[src/rtl/handshake_pkg.sv]
// Shared definitions for the handshake pattern pair: value width, checker
// states, LFSR geometry and the LFSR step function.
// Imported by the interface, the skid buffer user and the sink top level.
package handshake_pkg;

  localparam int VALUE_W = 8;
  localparam int COUNT_W = 16;
  localparam int LFSR_W  = 16;

  // Fibonacci taps 16,14,13,11 -> bit positions 15,13,12,10.
  localparam logic [LFSR_W-1:0] LFSR_TAPS         = 16'hB400;
  localparam logic [LFSR_W-1:0] LFSR_SEED_DEFAULT = 16'hACE1;

  typedef enum logic [1:0] {
    S_SYNC  = 2'd0,
    S_TRACK = 2'd1,
    S_FAULT = 2'd2
  } chk_state_t;

  function automatic logic [LFSR_W-1:0] lfsr_step(input logic [LFSR_W-1:0] cur);
    return {cur[LFSR_W-2:0], ^(cur & LFSR_TAPS)};
  endfunction

endpackage

[src/rtl/handshake_input_if.sv]
// Valid/ready stream carrying the counting pattern between output and input stages.
// Ports: i_value/i_valid driven by the producer (master), o_ready by the sink (slave).
// No logic; o_ready is registered inside the sink.
interface handshake_input_if;
  import handshake_pkg::*;

  logic [VALUE_W-1:0] i_value;
  logic               i_valid;
  logic               o_ready;

  modport master (output i_value, output i_valid, input o_ready);
  modport slave  (input i_value, input i_valid, output o_ready);

endinterface

[src/rtl/handshake_skid.sv]
// Purpose: 2-entry in-order skid buffer with a registered upstream ready.
// Latency: a beat accepted at edge N is presented on out_* during cycle N+1.
// Backpressure: in_ready = ~full of the next state, so the upstream never
// overruns; out_valid is simply "non-empty" and out_ready pops the head.
// Ports: clock, reset_n (async, active-low); in_data/in_valid/in_ready upstream;
// out_data/out_valid/out_ready downstream.
module handshake_skid #(
  parameter int W = 8
) (
  input  logic         clock,
  input  logic         reset_n,
  input  logic [W-1:0] in_data,
  input  logic         in_valid,
  output logic         in_ready,
  output logic [W-1:0] out_data,
  output logic         out_valid,
  input  logic         out_ready
);

  logic [W-1:0] mem [2];
  logic         wr_ptr;
  logic         rd_ptr;
  logic [1:0]   fill;
  logic [1:0]   fill_next;
  logic         push;
  logic         pop;

  assign push      = in_valid & in_ready;
  assign pop       = out_valid & out_ready;
  assign out_valid = (fill != 2'd0);
  assign out_data  = mem[rd_ptr];

  always_comb begin
    fill_next = fill;
    if (push && !pop) begin
      fill_next = fill + 2'd1;
    end else if (pop && !push) begin
      fill_next = fill - 2'd1;
    end
  end

  // Ready looks at the next fill level so it is a plain flop yet never lets
  // a third beat in; push on a full buffer is therefore impossible.
  always_ff @(posedge clock or negedge reset_n) begin
    if (!reset_n) begin
      wr_ptr   <= 1'b0;
      rd_ptr   <= 1'b0;
      fill     <= 2'd0;
      in_ready <= 1'b0;
    end else begin
      if (push) wr_ptr <= ~wr_ptr;
      if (pop)  rd_ptr <= ~rd_ptr;
      fill     <= fill_next;
      in_ready <= (fill_next != 2'd2);
    end
  end

  // Payload storage needs no reset: fill gates every read.
  always_ff @(posedge clock) begin
    if (push) begin
      mem[wr_ptr] <= in_data;
    end
  end

endmodule

[src/rtl/handshake_input.sv]
// Purpose: terminal sink of the counting stream; checks +1 (mod 256) sequence.
// Latency: beat accepted at edge N is consumed at edge N+1 when unstalled;
// status outputs reflect it after that edge.
// Backpressure: registered o_ready from a 2-entry skid buffer, drained every
// cycle (STALL_EN=0) or on LFSR-gated ticks of about 7/8 duty (STALL_EN=1).
// Ports: clock, reset_n (async, active-low); up (stream, slave side);
// i_clear (sync clear of checker/stats); o_count (saturating beat count);
// o_last (last consumed value); o_error (sticky); o_sync (checker tracking).
module handshake_input
  import handshake_pkg::*;
#(
  parameter bit                STALL_EN  = 1'b1,
  parameter logic [LFSR_W-1:0] LFSR_SEED = LFSR_SEED_DEFAULT
) (
  input  logic               clock,
  input  logic               reset_n,
  handshake_input_if.slave   up,
  input  logic               i_clear,
  output logic [COUNT_W-1:0] o_count,
  output logic [VALUE_W-1:0] o_last,
  output logic               o_error,
  output logic               o_sync
);

  logic [LFSR_W-1:0]  lfsr;
  logic               tick;
  logic [VALUE_W-1:0] head;
  logic               head_valid;
  logic               consume;
  logic [VALUE_W-1:0] expected;
  chk_state_t         state;

  handshake_skid #(.W(VALUE_W)) u_skid (
    .clock     (clock),
    .reset_n   (reset_n),
    .in_data   (up.i_value),
    .in_valid  (up.i_valid),
    .in_ready  (up.o_ready),
    .out_data  (head),
    .out_valid (head_valid),
    .out_ready (tick)
  );

  // Free-running stall pattern; advances regardless of traffic or clear.
  always_ff @(posedge clock or negedge reset_n) begin
    if (!reset_n) begin
      lfsr <= LFSR_SEED;
    end else begin
      lfsr <= lfsr_step(lfsr);
    end
  end

  assign tick    = STALL_EN ? (lfsr[2:0] != 3'b000) : 1'b1;
  assign consume = head_valid & tick;

  // Checker and statistics. Clear takes priority over a coincident consume:
  // the beat still leaves the buffer (tick drives the pop) but is not counted.
  always_ff @(posedge clock or negedge reset_n) begin
    if (!reset_n) begin
      state    <= S_SYNC;
      expected <= '0;
      o_count  <= '0;
      o_last   <= '0;
      o_error  <= 1'b0;
      o_sync   <= 1'b0;
    end else if (i_clear) begin
      state    <= S_SYNC;
      o_count  <= '0;
      o_last   <= '0;
      o_error  <= 1'b0;
      o_sync   <= 1'b0;
    end else if (consume) begin
      o_last <= head;
      if (o_count != '1) begin
        o_count <= o_count + 1'b1;
      end
      case (state)
        S_SYNC: begin
          expected <= head + 1'b1;
          state    <= S_TRACK;
          o_sync   <= 1'b1;
        end
        S_TRACK: begin
          if (head == expected) begin
            expected <= head + 1'b1;
          end else begin
            o_error <= 1'b1;
            state   <= S_FAULT;
            o_sync  <= 1'b0;
          end
        end
        S_FAULT: begin
          // Held until clear; beats are counted but not checked.
        end
        default: begin
          state  <= S_SYNC;
          o_sync <= 1'b0;
        end
      endcase
    end
  end

endmodule

[src/flat_wrapper.sv]
// flat-port wrapper written by rule: the top's interface ports become plain ports
module handshake_input_flat import handshake_pkg::*;
#(
  parameter bit                STALL_EN  = 1'b1,
  parameter logic [LFSR_W-1:0] LFSR_SEED = LFSR_SEED_DEFAULT
)
  (clock, reset_n, i_clear, o_count, o_last, o_error, o_sync, up_i_value, up_i_valid, up_o_ready);
  handshake_input_if up_i ();
  input  logic clock;
  input  logic reset_n;
  input  logic i_clear;
  output logic [COUNT_W-1:0] o_count;
  output logic [VALUE_W-1:0] o_last;
  output logic o_error;
  output logic o_sync;
  input wire logic [$bits(up_i.i_value)-1:0] up_i_value;
  input wire logic [$bits(up_i.i_valid)-1:0] up_i_valid;
  output wire logic [$bits(up_i.o_ready)-1:0] up_o_ready;
  assign up_i.i_value = up_i_value;
  assign up_i.i_valid = up_i_valid;
  assign up_o_ready = up_i.o_ready;
  handshake_input #(.STALL_EN(STALL_EN), .LFSR_SEED(LFSR_SEED)) u_core (.clock(clock), .reset_n(reset_n), .up(up_i), .i_clear(i_clear), .o_count(o_count), .o_last(o_last), .o_error(o_error), .o_sync(o_sync));
endmodule
[config.mk]
export PLATFORM = asap7
export DESIGN_NAME = handshake_input_flat
export DESIGN_NICKNAME = d
export VERILOG_FILES = /design/src/rtl/handshake_pkg.sv /design/src/rtl/handshake_input_if.sv /design/src/rtl/handshake_skid.sv /design/src/rtl/handshake_input.sv /design/src/flat_wrapper.sv
export SDC_FILE = /design/constraint.sdc
export NUM_CORES = 1
export LEC_CHECK = 0
export BUFFER_PORTS_ARGS = -buffer_cell BUFx2_ASAP7_75t_R
export CAP_MARGIN = 20
export CORE_MARGIN = 0.75
export CORE_UTILIZATION = 57
export CORNER = BC
export CTS_BUF_LIST = BUFx16f_ASAP7_75t_R
export DETAILED_ROUTE_END_ITERATION = 8
export GPL_ROUTABILITY_DRIVEN = 0
export MAX_ROUTING_LAYER = M5
export PLACE_DENSITY_LB_ADDON = 0.1
export SLEW_MARGIN = 5
export SYNTH_ARGS = -nofsm -noshare
export SYNTH_HDL_FRONTEND = slang
export SYNTH_HIERARCHICAL = 1
export SYNTH_MINIMUM_KEEP_SIZE = 0
export SYNTH_SLANG_ARGS = --single-unit
export TNS_END_PERCENT = 5
[constraint.sdc]
# times in ps, capacitances in fF
create_clock -name clock -period 310 [get_ports clock]
set_input_delay 15.5 -clock clock [delete_from_list [all_inputs] [get_ports clock]]
set_output_delay 15.5 -clock clock [all_outputs]
set_load 10 [all_outputs]
==> results.md, run 1 <==
- Placement Rows: 35
- Die Footprint: 122 µm²
- Worst vdd ir: around 0.0066 V
- Slew Limit Fails: 0
- Sequential Area: 25.9 µm²
- Predominant post-synthesis flop cell: DFFASRHQNx1
- Net Switching: 0.365 mW
- Via/cell ratio: 6.34
- Worst slew margin: 0.399
- Max-cap check violation count: 0
- First-pass GRT wire length: between 1000 and 1500 µm
- Ys async rst share: 0.778
- WHS: 3.68 ps
- DRT Wirelength: 826 µm
- Worst Setup SP: u_core/u_skid/rd_ptr
- Post-CTS Setup Repair Bufs: 0
- Sequential element share of the synthesized area: 0.498
- Outcome: finished clean
- Worst reg2reg startpoint: u_core/u_skid/rd_ptr
- Combinational share of power: 0.269
- Fin util: 0.684
- PortBufs: 38
- Reg power frac: 0.339
- RSZ-0062 raised after global routing: no
- Layout cell share with drive strength beyond 1: 0.307
- Final Hold Viols: 0
- Slowest CP cell: NAND2x1
- PD cells: 18300 nW/µm²
- Post-DP Area: 57.4 µm²
- Worst path required time: 331 ps
- Sw Share: 0.324
- Clock sink total: 72
- Initial Util: 0.579
- Mapped Area: 52.0 µm²
- Remaining global-route overflow: 0
- Largest net degree at the start of global routing: 57
- WP data arrival: approximately 290 ps
- Root Buffer: BUFx16f
- Clock network power share: 0.392
- WL per Instance: 1.58 µm
- Bufs on Longest Clock Path: 2
- DPL Wire Length: 581 µm
- Die height: 11.1 µm
- Vias in the first global route: 3009
- Worst-margin pin slew: 192 ps
- CP cell instances: BUFx3 -> NAND2x1 -> OA21x2 -> XOR2x2 -> AND4x1 -> AO21x1 -> NAND2x1 -> OA21x2
- Clock slew seen by the registers of the worst setup and hold paths: slightly below 9 ps
- Post-synth top area cell: DFFASRHQNx1
- Synthesis-stage register bit count: 72
- Die span in x: 11.1 µm
- Post-route DRC: 0
- Detail Route Antenna Nets: 0
- Top Ports: 39
- Startpoint Class: register
- Setup_tns: 0 ps
- PostCTS Resize Cnt: 0
- Crit-path max cell delay: 44 ps
- Via count: 3314
- Core area: 89.8 µm²
- CP endpoint kind: register
- Total track usage: 0.114
- Layout Skew: 7.15 ps
- Number of DRC markers in iteration 0: 49
- CTS H-tree lvls: 3
- Inserted Diodes: 0
- Hold Buf Count CTS: 9
- Area delta synth->final: 18.2%
- Share of the synthesized area in the top cell type: 0.408
- Leakage: 32.5 nW
- First drt pass iteration count: 3
- CTS tree: built
- Critical-path maximum fanout: 17
- Worst hold path class: in -> reg
- Hold Path Origin: i_clear
- Cell Int Power: ~0.76 mW
- Fin crit period: 267 ps
- Fillers: 508
- Synth unique cells: 34
- Max Clk Rate: ~3700 MHz
- Clk Latency, worst-skew pair: approximately 39 ps
- Post-route total power: 1.13 mW
- Synth Warn #: 34
- Number of buffers created by CTS: 9
- Layout net count: 460
- Avg Inst Size Synth: about 0.15 µm²
- Final Instance Area: 61.5 µm²
- Setup CP Type: reg -> reg
- Final setup vio count: 0
- Syn Inst Count: about 350
- Multi-input logic area: 21.2 µm²
- Part of the cycle the worst path needs: 0.862
- Synth area leaders: DFFASRHQNx1 41%, DFFHQNx1 9.0%, INVx1 4.9%
[cells in the final DEF, fill, tap and decap left out, types with 5 or more instances in the layout]
master       netlist  routed
TIEHIx1            2      56
INVx1             58      58
XNOR2x2            9       9
NAND2x1           29      29
OR3x1             13      13
XOR2x2            10      10
AOI21x1            9       9
OA211x2           15      15
OR4x1              5       5
AND3x1            16      16
OA21x2            22      22
AND2x2             6       6
DFFHQNx1          16      16
BUFx16f            0       9
BUFx2             14      47
OAI21x1           14      14
DFFASRHQNx1       56      56
AO21x1            13      13
NOR2x1            10      10
OR5x1              5       5
[per-stage QoR]
step / worst slack (ps) / instances
2_1_floorplan: 51.8 / 407
5_1_grt: 36.1 / 523
6_report: 42.9 / 523
4_1_cts: 47.5 / 523
3_3_place_gp: 55.2 / 498
3_5_place_dp: 50.8 / 498
[flip-flops by register name (all words and copies together) (netlist names)]
signal	count
u_core/u_skid/wr_ptr	1
u_core/o_error	1
u_core/u_skid/rd_ptr	1
u_core/u_skid/mem	16
u_core/o_count	16
u_core/u_skid/in_ready	1
u_core/expected	8
u_core/lfsr	16
u_core/state	2
u_core/u_skid/fill	2
u_core/o_last	8
[metal layers]
layer | track usage | routed length, µm | vias to the layer above
M1 | - | - | 1277
M2 | 0.232 | 360 | 1842
M3 | 0.151 | 373 | 164
M4 | 0.0204 | 64 | 31
M5 | 0.0332 | 28 | 0
M6 | - | 0 | 0
M7 | - | 0 | -
[final timing paths]
check                                      to  slack [ps]  cells after the start
min reg2reg                   u_core/lfsr[15]          29                      1
min in group asynchronous      u_core/lfsr[8]          14                      1
max                        u_core/expected[7]          43                      8
max reg2reg                u_core/expected[7]          43                      8
max in group asynchronous     u_core/lfsr[15]         220                      1
min                        u_core/o_count[15]           4                      3
[worst max-delay path, delay by kind of cell (launching register included)]
| kind | cells | cell delay [ps] |
|---|---|---|
| xor+xnor | 1 | 21 |
| compound gates | 3 | 87 |
| simple gates | 3 | 72 |
| buf+inv | 1 | 27 |
| flops | 1 | 39 |
[cell usage after synthesis (3+ instances only)]
| cell type | instances |
|---|---|
| NAND2x1 | 29 |
| NOR3x1 | 3 |
| OR3x1 | 13 |
| XNOR2x2 | 9 |
| AND4x1 | 3 |
| OR2x2 | 4 |
| DFFHQNx1 | 16 |
| BUFx6f | 6 |
| OAI21x1 | 14 |
| OA21x2 | 22 |
| OR4x1 | 5 |
| INVx1 | 58 |
| AND2x2 | 6 |
| AND3x1 | 16 |
| AO21x1 | 13 |
| AOI21x1 | 9 |
| XOR2x2 | 10 |
| OR5x1 | 5 |
| AO32x1 | 4 |
| NOR2x1 | 10 |
| OA211x2 | 15 |
| BUFx2 | 14 |
| DFFASRHQNx1 | 56 |
[logic make-up after synthesis]
logic type | synth area share
AOI/OAI and AO/OA | 0.162
xor gates and xnor gates | 0.0653
buffers and inverters | 0.0928
DFF | 0.498
other | 0.00168
and+or+nand+nor | 0.180
[final cells by class]
type                    count  share of cell area
multi-input cells         198               0.345
flip-flops and latches     72               0.421
tie cells                  56              0.0398
repair buffers             51              0.0614
well taps                  70              0.0332
inverters                  60              0.0434
clock buffers               9              0.0470
clock inverters             7             0.00925
[power by group through the flow]
stage | registers [mW] | logic, mW | clock network [mW]
3_3_place_gp | 0.387 | 0.297 | 0
5_1_grt | 0.386 | 0.318 | 0.455
6_report | 0.382 | 0.303 | 0.442
4_1_cts | 0.383 | 0.303 | 0.444
2_1_floorplan | 0.381 | 0.297 | 0
3_5_place_dp | 0.387 | 0.299 | 0
(Power assumes the default switching activity.)
==> run 2: changes to the inputs <==
==> constraint.sdc (replaced) <==
# times in ps, capacitances in fF
create_clock -name clock -period 310 [get_ports clock]
set_input_delay 77.5 -clock clock [delete_from_list [all_inputs] [get_ports clock]]
set_output_delay 77.5 -clock clock [all_outputs]
set_load 10 [all_outputs]
==> run 2 against run 1 <==
Effect of this change: final area fell by 0.93%; largest cell class unchanged; register-to-register slack better by 4 ps; final cell count down 1.5%; clock power is essentially flat; count of clock-buffer cells in the layout unchanged; largest power group unchanged; critical endpoint unchanged; critical path type unchanged; die area unchanged; first-iteration DRC count increased by 35%; global-route usage barely moved.
==> results.md, run 2 (synthesis gave the netlist of run 1 again) <==
- DRT Wirelength: 838 µm (was 826 µm)
- Slowest CP cell: NAND2x1 (unchanged)
- Number of DRC markers in iteration 0: 66 (was 49)
- Die height: 11.1 µm (unchanged)
- Top Ports: 39 (unchanged)
- Area delta synth->final: 17.1% (was 18.2%)
- Part of the cycle the worst path needs: 0.850 (was 0.862)
- WL per Instance: 1.63 µm (was 1.58 µm)
- Clk Latency, worst-skew pair: 37 ps (was 39 ps)
- Slew Limit Fails: 0 (unchanged)
- Clock slew seen by the registers of the worst setup and hold paths: 9 ps (about the same)
- Core area: 89.8 µm² (unchanged)
- Layout cell share with drive strength beyond 1: 0.292 (was 0.307)
- Placed cell count: 499 (was 498)
- Vias in the first global route: 3001 (was 3009)
- Fin crit period: 264 ps (was 267 ps)
- Initial Util: 0.579 (unchanged)
- Post-route total power: 1.13 mW (about the same)
- CP cell instances: BUFx3 -> NAND2x1 -> OA21x2 -> XOR2x2 -> AND4x1 -> AO21x1 -> NAND2x1 -> OA21x2 (unchanged)
- Fillers: 473 (was 508)
- Setup_tns: 0 ps (unchanged)
- PD cells: 18500 nW/µm² (was 18300 nW/µm²)
- Via count: 3304 (was 3314)
- Outcome: finished clean (unchanged)
- Most frequent cells in the layout: 59 x INVx1, 56 x DFFASRHQNx1, 56 x TIEHIx1, 38 x BUFx2, 29 x NAND2x1 (was 58 x INVx1, 56 x DFFASRHQNx1, 56 x TIEHIx1, 47 x BUFx2, 29 x NAND2x1)
- Via/cell ratio: 6.42 (was 6.34)
- Total track usage: 0.114 (about the same)
- CP endpoint kind: register (unchanged)
- Layout net count: 452 (was 460)
- Post-route DRC: 0 (unchanged)
- PostCTS Resize Cnt: 0 (unchanged)
- Layout Skew: 3.21 ps (was 7.15 ps)
- Hold Buf Count CTS: 0 (was 9)
- Commonest non-fill, non-tap cell in the layout: INVx1 (unchanged)
- Root Buffer: BUFx16f (unchanged)
- RSZ-0062 raised after global routing: no (unchanged)
- Inserted Diodes: 0 (unchanged)
- Worst vdd ir: 0.00760 V (was 0.00661 V)
- Crit-path max cell delay: 45 ps (was 44 ps)
- Detail Route Antenna Nets: 0 (unchanged)
- First-pass GRT wire length: 1380 µm (was 1390 µm)
- Critical-path maximum fanout: 17 (unchanged)
- Cell Count, Final, Fillers Out: 515 (was 523)
- WP data arrival: 285 ps (was 288 ps)
- Setup CP Type: reg -> reg (unchanged)
- Top flop regs: u_core/lfsr x16, u_core/o_count x16, u_core/u_skid/mem x16 (unchanged)
- CTS tree: built (unchanged)
- Leakage: 32.1 nW (was 32.5 nW)
- WHS: 31.6 ps (was 3.68 ps)
- Largest net degree at the start of global routing: 39 (was 57)
- Final Hold Viols: 0 (unchanged)
- First drt pass iteration count: 4 (was 3)
- Die span in x: 11.1 µm (unchanged)
- Max-cap check violation count: 0 (unchanged)
- PortBufs: 38 (unchanged)
- Worst hold path class: reg -> reg (was in -> reg)
- DPL Wire Length: 593 µm (was 581 µm)
- Worst path required time: 331 ps (about the same)
- Worst-margin pin slew: 141 ps (was 192 ps)
- Remaining global-route overflow: 0 (unchanged)
- Post-CTS Setup Repair Bufs: 0 (unchanged)
- Die Footprint: 122 µm² (unchanged)
- Fin util: 0.678 (was 0.684)
- Worst slew margin: 0.559 (was 0.399)
- Bufs on Longest Clock Path: 2 (unchanged)
- Startpoint Class: register (unchanged)
- Clock sink total: 72 (unchanged)
- CTS H-tree lvls: 3 (unchanged)
- Number of buffers created by CTS: 9 (unchanged)
- Placement Rows: 35 (unchanged)
- Max Clk Rate: 3790 MHz (was 3740 MHz)
- Final setup vio count: 0 (unchanged)
[run 2: cell count changes in the layout (fill, tap and decap cells not counted)]
cell	change
BUFx2	-9
BUFx3	+1
INVx1	+1
INVx2	-1
INVx3	-1
INVx4	+1
[run 2: power breakdown]
part	total, mW	switching (mW)	internal (mW)
Combinational	0.304	0.151	0.153
Clock	0.443	0.167	0.276
Sequential	0.382	0.0491	0.333
[run 2: metal layers]
layer | track usage | wire length, µm
M4 | 0.0207 | 67
M5 | 0.0318 | 26
M6 | - | 0
M3 | 0.162 | 392
M7 | - | 0
M2 | 0.218 | 352
[run 2: cell type report]
cell class | instances | area (µm²) | share of cell area
clock buffers | 9 | 2.89 | 0.0474
tie cells | 56 | 2.45 | 0.0402
multi-input cells | 198 | 21.2 | 0.348
inverters | 60 | 2.67 | 0.0438
flip-flops and latches | 72 | 25.9 | 0.425
well taps | 70 | 2.04 | 0.0335
clock inverters | 7 | 0.569 | 0.00934
repair buffers | 43 | 3.21 | 0.0527
[run 2: metrics by stage]
step	area [µm²]	worst slack (ps)
floorplan	54.4	51.8
global placement	57.4	55.1
detailed placement	57.4	51.7
CTS	60.9	48.7
global route	60.9	41.4
finish	60.9	46.4
[run 2: critical path: cells and delay by family, from the launching register on]
family | cells | cell delay, ps
compound gates | 3 | 87
simple gates | 3 | 73
flops | 1 | 38
buf+inv | 1 | 27
xor+xnor | 1 | 21
[run 2: path summary, 6_finish.rpt]
path                                            from  slack, ps  cells past startpoint            endpoint
min in group asynchronous                    reset_n         65                      1      u_core/lfsr[8]
worst min-delay path                  u_core/lfsr[3]         32                      1      u_core/lfsr[4]
worst max-delay path            u_core/u_skid/rd_ptr         46                      8  u_core/expected[7]
worst min register to register        u_core/lfsr[3]         32                      1      u_core/lfsr[4]
max in group asynchronous                    reset_n        163                      2  u_core/o_count[10]
worst max register to register  u_core/u_skid/rd_ptr         46                      8  u_core/expected[7]
==> run 3: changes to the inputs <==
Settings changed: ABC_CLOCK_PERIOD_IN_PS set to 310, MAX_ROUTING_LAYER M5 to unset.
==> run 3 against run 2 <==
Effect of this change: via count about the same; flip-flop and latch count unchanged; count of clock-buffer cells in the layout unchanged; global-route usage decreased by 2.7 points; clock power increased by 2%; combinational power about the same; sequential share of layout area decreased by 0.20 points; critical path depth unchanged; register-to-register slack about the same.
==> results.md, run 3 (synthesis gave the netlist of run 1 again) <==
- Outcome: finished clean (unchanged)
- Post-route DRC: 0 (unchanged)
- Die height: 11.1 µm (unchanged)
- Final setup vio count: 0 (unchanged)
- Remaining global-route overflow: 0 (unchanged)
- Leakage: 32.2 nW (was 32.1 nW)
- Detail Route Antenna Nets: 0 (unchanged)
- CTS H-tree lvls: 3 (unchanged)
- WP data arrival: 285 ps (about the same)
- CP endpoint kind: register (unchanged)
- Die span in x: 11.1 µm (unchanged)
- Part of the cycle the worst path needs: 0.852 (was 0.850)
- Hold Buf Count CTS: 0 (unchanged)
- Startpoint Class: register (unchanged)
- Number of DRC markers in iteration 0: 94 (was 66)
- WL per Instance: 1.61 µm (was 1.63 µm)
- Placement Setup Slack: 51.7 ps (about the same)
- PortBufs: 38 (unchanged)
- Worst path required time: 331 ps (about the same)
- Root Buffer: BUFx16f (unchanged)
- Top Ports: 39 (unchanged)
- Inserted Diodes: 0 (unchanged)
- Fin util: 0.681 (was 0.678)
- Number of buffers created by CTS: 9 (unchanged)
- Multi-input logic area: 21.2 µm² (unchanged)
- Worst slew margin: 0.556 (was 0.559)
- First drt pass iteration count: 4 (unchanged)
- DPL Wire Length: 597 µm (was 593 µm)
- Most frequent cells in the layout: 59 x INVx1, 56 x DFFASRHQNx1, 56 x TIEHIx1, 38 x BUFx2, 29 x NAND2x1 (unchanged)
- Via/cell ratio: 6.41 (was 6.42)
- Worst hold path class: reg -> reg (unchanged)
- PostCTS Resize Cnt: 0 (unchanged)
- First-pass GRT wire length: 1380 µm (about the same)
- Largest net degree at the start of global routing: 39 (unchanged)
- Initial Util: 0.579 (unchanged)
- Placement Rows: 35 (unchanged)
- Fillers: 483 (was 473)
- Clock slew seen by the registers of the worst setup and hold paths: 10 ps (was 9 ps)
- Final Hold Viols: 0 (unchanged)
- Layout Skew: 4.25 ps (was 3.21 ps)
- RSZ-0062 raised after global routing: no (unchanged)
- Die Footprint: 122 µm² (unchanged)
- Worst vdd ir: 0.00753 V (was 0.00760 V)
- Max-cap check violation count: 0 (unchanged)
- Setup_tns: 0 ps (unchanged)
- Post-route total power: 1.13 mW (about the same)
- Area delta synth->final: 17.7% (was 17.1%)
- Critical-path maximum fanout: 17 (unchanged)
- CTS tree: built (unchanged)
- Via count: 3303 (was 3304)
- Sequential Area: 25.9 µm² (unchanged)
- Clock sink total: 72 (unchanged)
- Post-CTS Setup Repair Bufs: 0 (unchanged)
- Top flop regs: u_core/lfsr x16, u_core/o_count x16, u_core/u_skid/mem x16 (unchanged)
- Setup CP Type: reg -> reg (unchanged)
- Commonest non-fill, non-tap cell in the layout: INVx1 (unchanged)
- Total track usage: 0.0874 (was 0.114)
- Clk Latency, worst-skew pair: 38 ps (was 37 ps)
- Bufs on Longest Clock Path: 2 (unchanged)
- Layout cell share with drive strength beyond 1: 0.292 (unchanged)
- Max Clk Rate: 3790 MHz (about the same)
- PD cells: 18500 nW/µm² (about the same)
- Slew Limit Fails: 0 (unchanged)
- Worst-margin pin slew: 142 ps (was 141 ps)
- Fin crit period: 264 ps (about the same)
- Core area: 89.8 µm² (unchanged)
- DRT Wirelength: 829 µm (was 838 µm)
- Layout net count: 452 (unchanged)
- Vias in the first global route: 2920 (was 3001)
- Final setup margin: 45.8 ps (was 46.4 ps)
run 3: cell type report:
class,instances,share of cell area
timing repair buffer,43,0.0524
tap,70,0.0334
sequential,72,0.423
clock inverter,7,0.0141
inverter,60,0.0436
multi-input combinational,198,0.346
tie,56,0.0400
clock buffer,9,0.0472
run 3: worst max-delay path, cell delays in order, from the launching register on:
cell         delay (ps)
DFFASRHQNx1          38
BUFx3                27
NAND2x1              14
OA21x2               26
XOR2x2               24
AND4x1               11
AO21x1               35
NAND2x1              44
OA21x2               26
run 3: worst paths after layout:
| check | start | to | slack (ps) | cells after the start |
|---|---|---|---|---|
| max | u_core/u_skid/rd_ptr | u_core/expected[7] | 46 | 8 |
| min | u_core/lfsr[3] | u_core/lfsr[4] | 30 | 1 |
| max reg2reg | u_core/u_skid/rd_ptr | u_core/expected[7] | 46 | 8 |
| min reg2reg | u_core/lfsr[3] | u_core/lfsr[4] | 30 | 1 |
| max in group asynchronous | reset_n | u_core/o_last[3] | 164 | 2 |
| min in group asynchronous | reset_n | u_core/lfsr[8] | 63 | 1 |
run 3: stage by stage:
step / hold slack (ps) / instance area, µm² / cells
floorplan: 30.8 / 54.4 / 407
global placement: 31.4 / 57.4 / 499
detailed placement: 31.8 / 57.4 / 499
CTS: 31.0 / 61.2 / 515
global route: 31.8 / 61.2 / 515
finish: 29.9 / 61.2 / 515
run 3: layer usage:
layer	vias up	routed length, µm	track usage
M3	179	383	0.154
M2	1826	349	0.226
M5	0	24	0.0297
M6	0	0	0
M7	-	0	0
M1	1262	-	-
M4	36	72	0.0250
run 3: power breakdown:
group	switching, mW	internal [mW]
logic	0.150	0.153
registers	0.0489	0.333
clock network	0.172	0.279
total	0.370	0.764
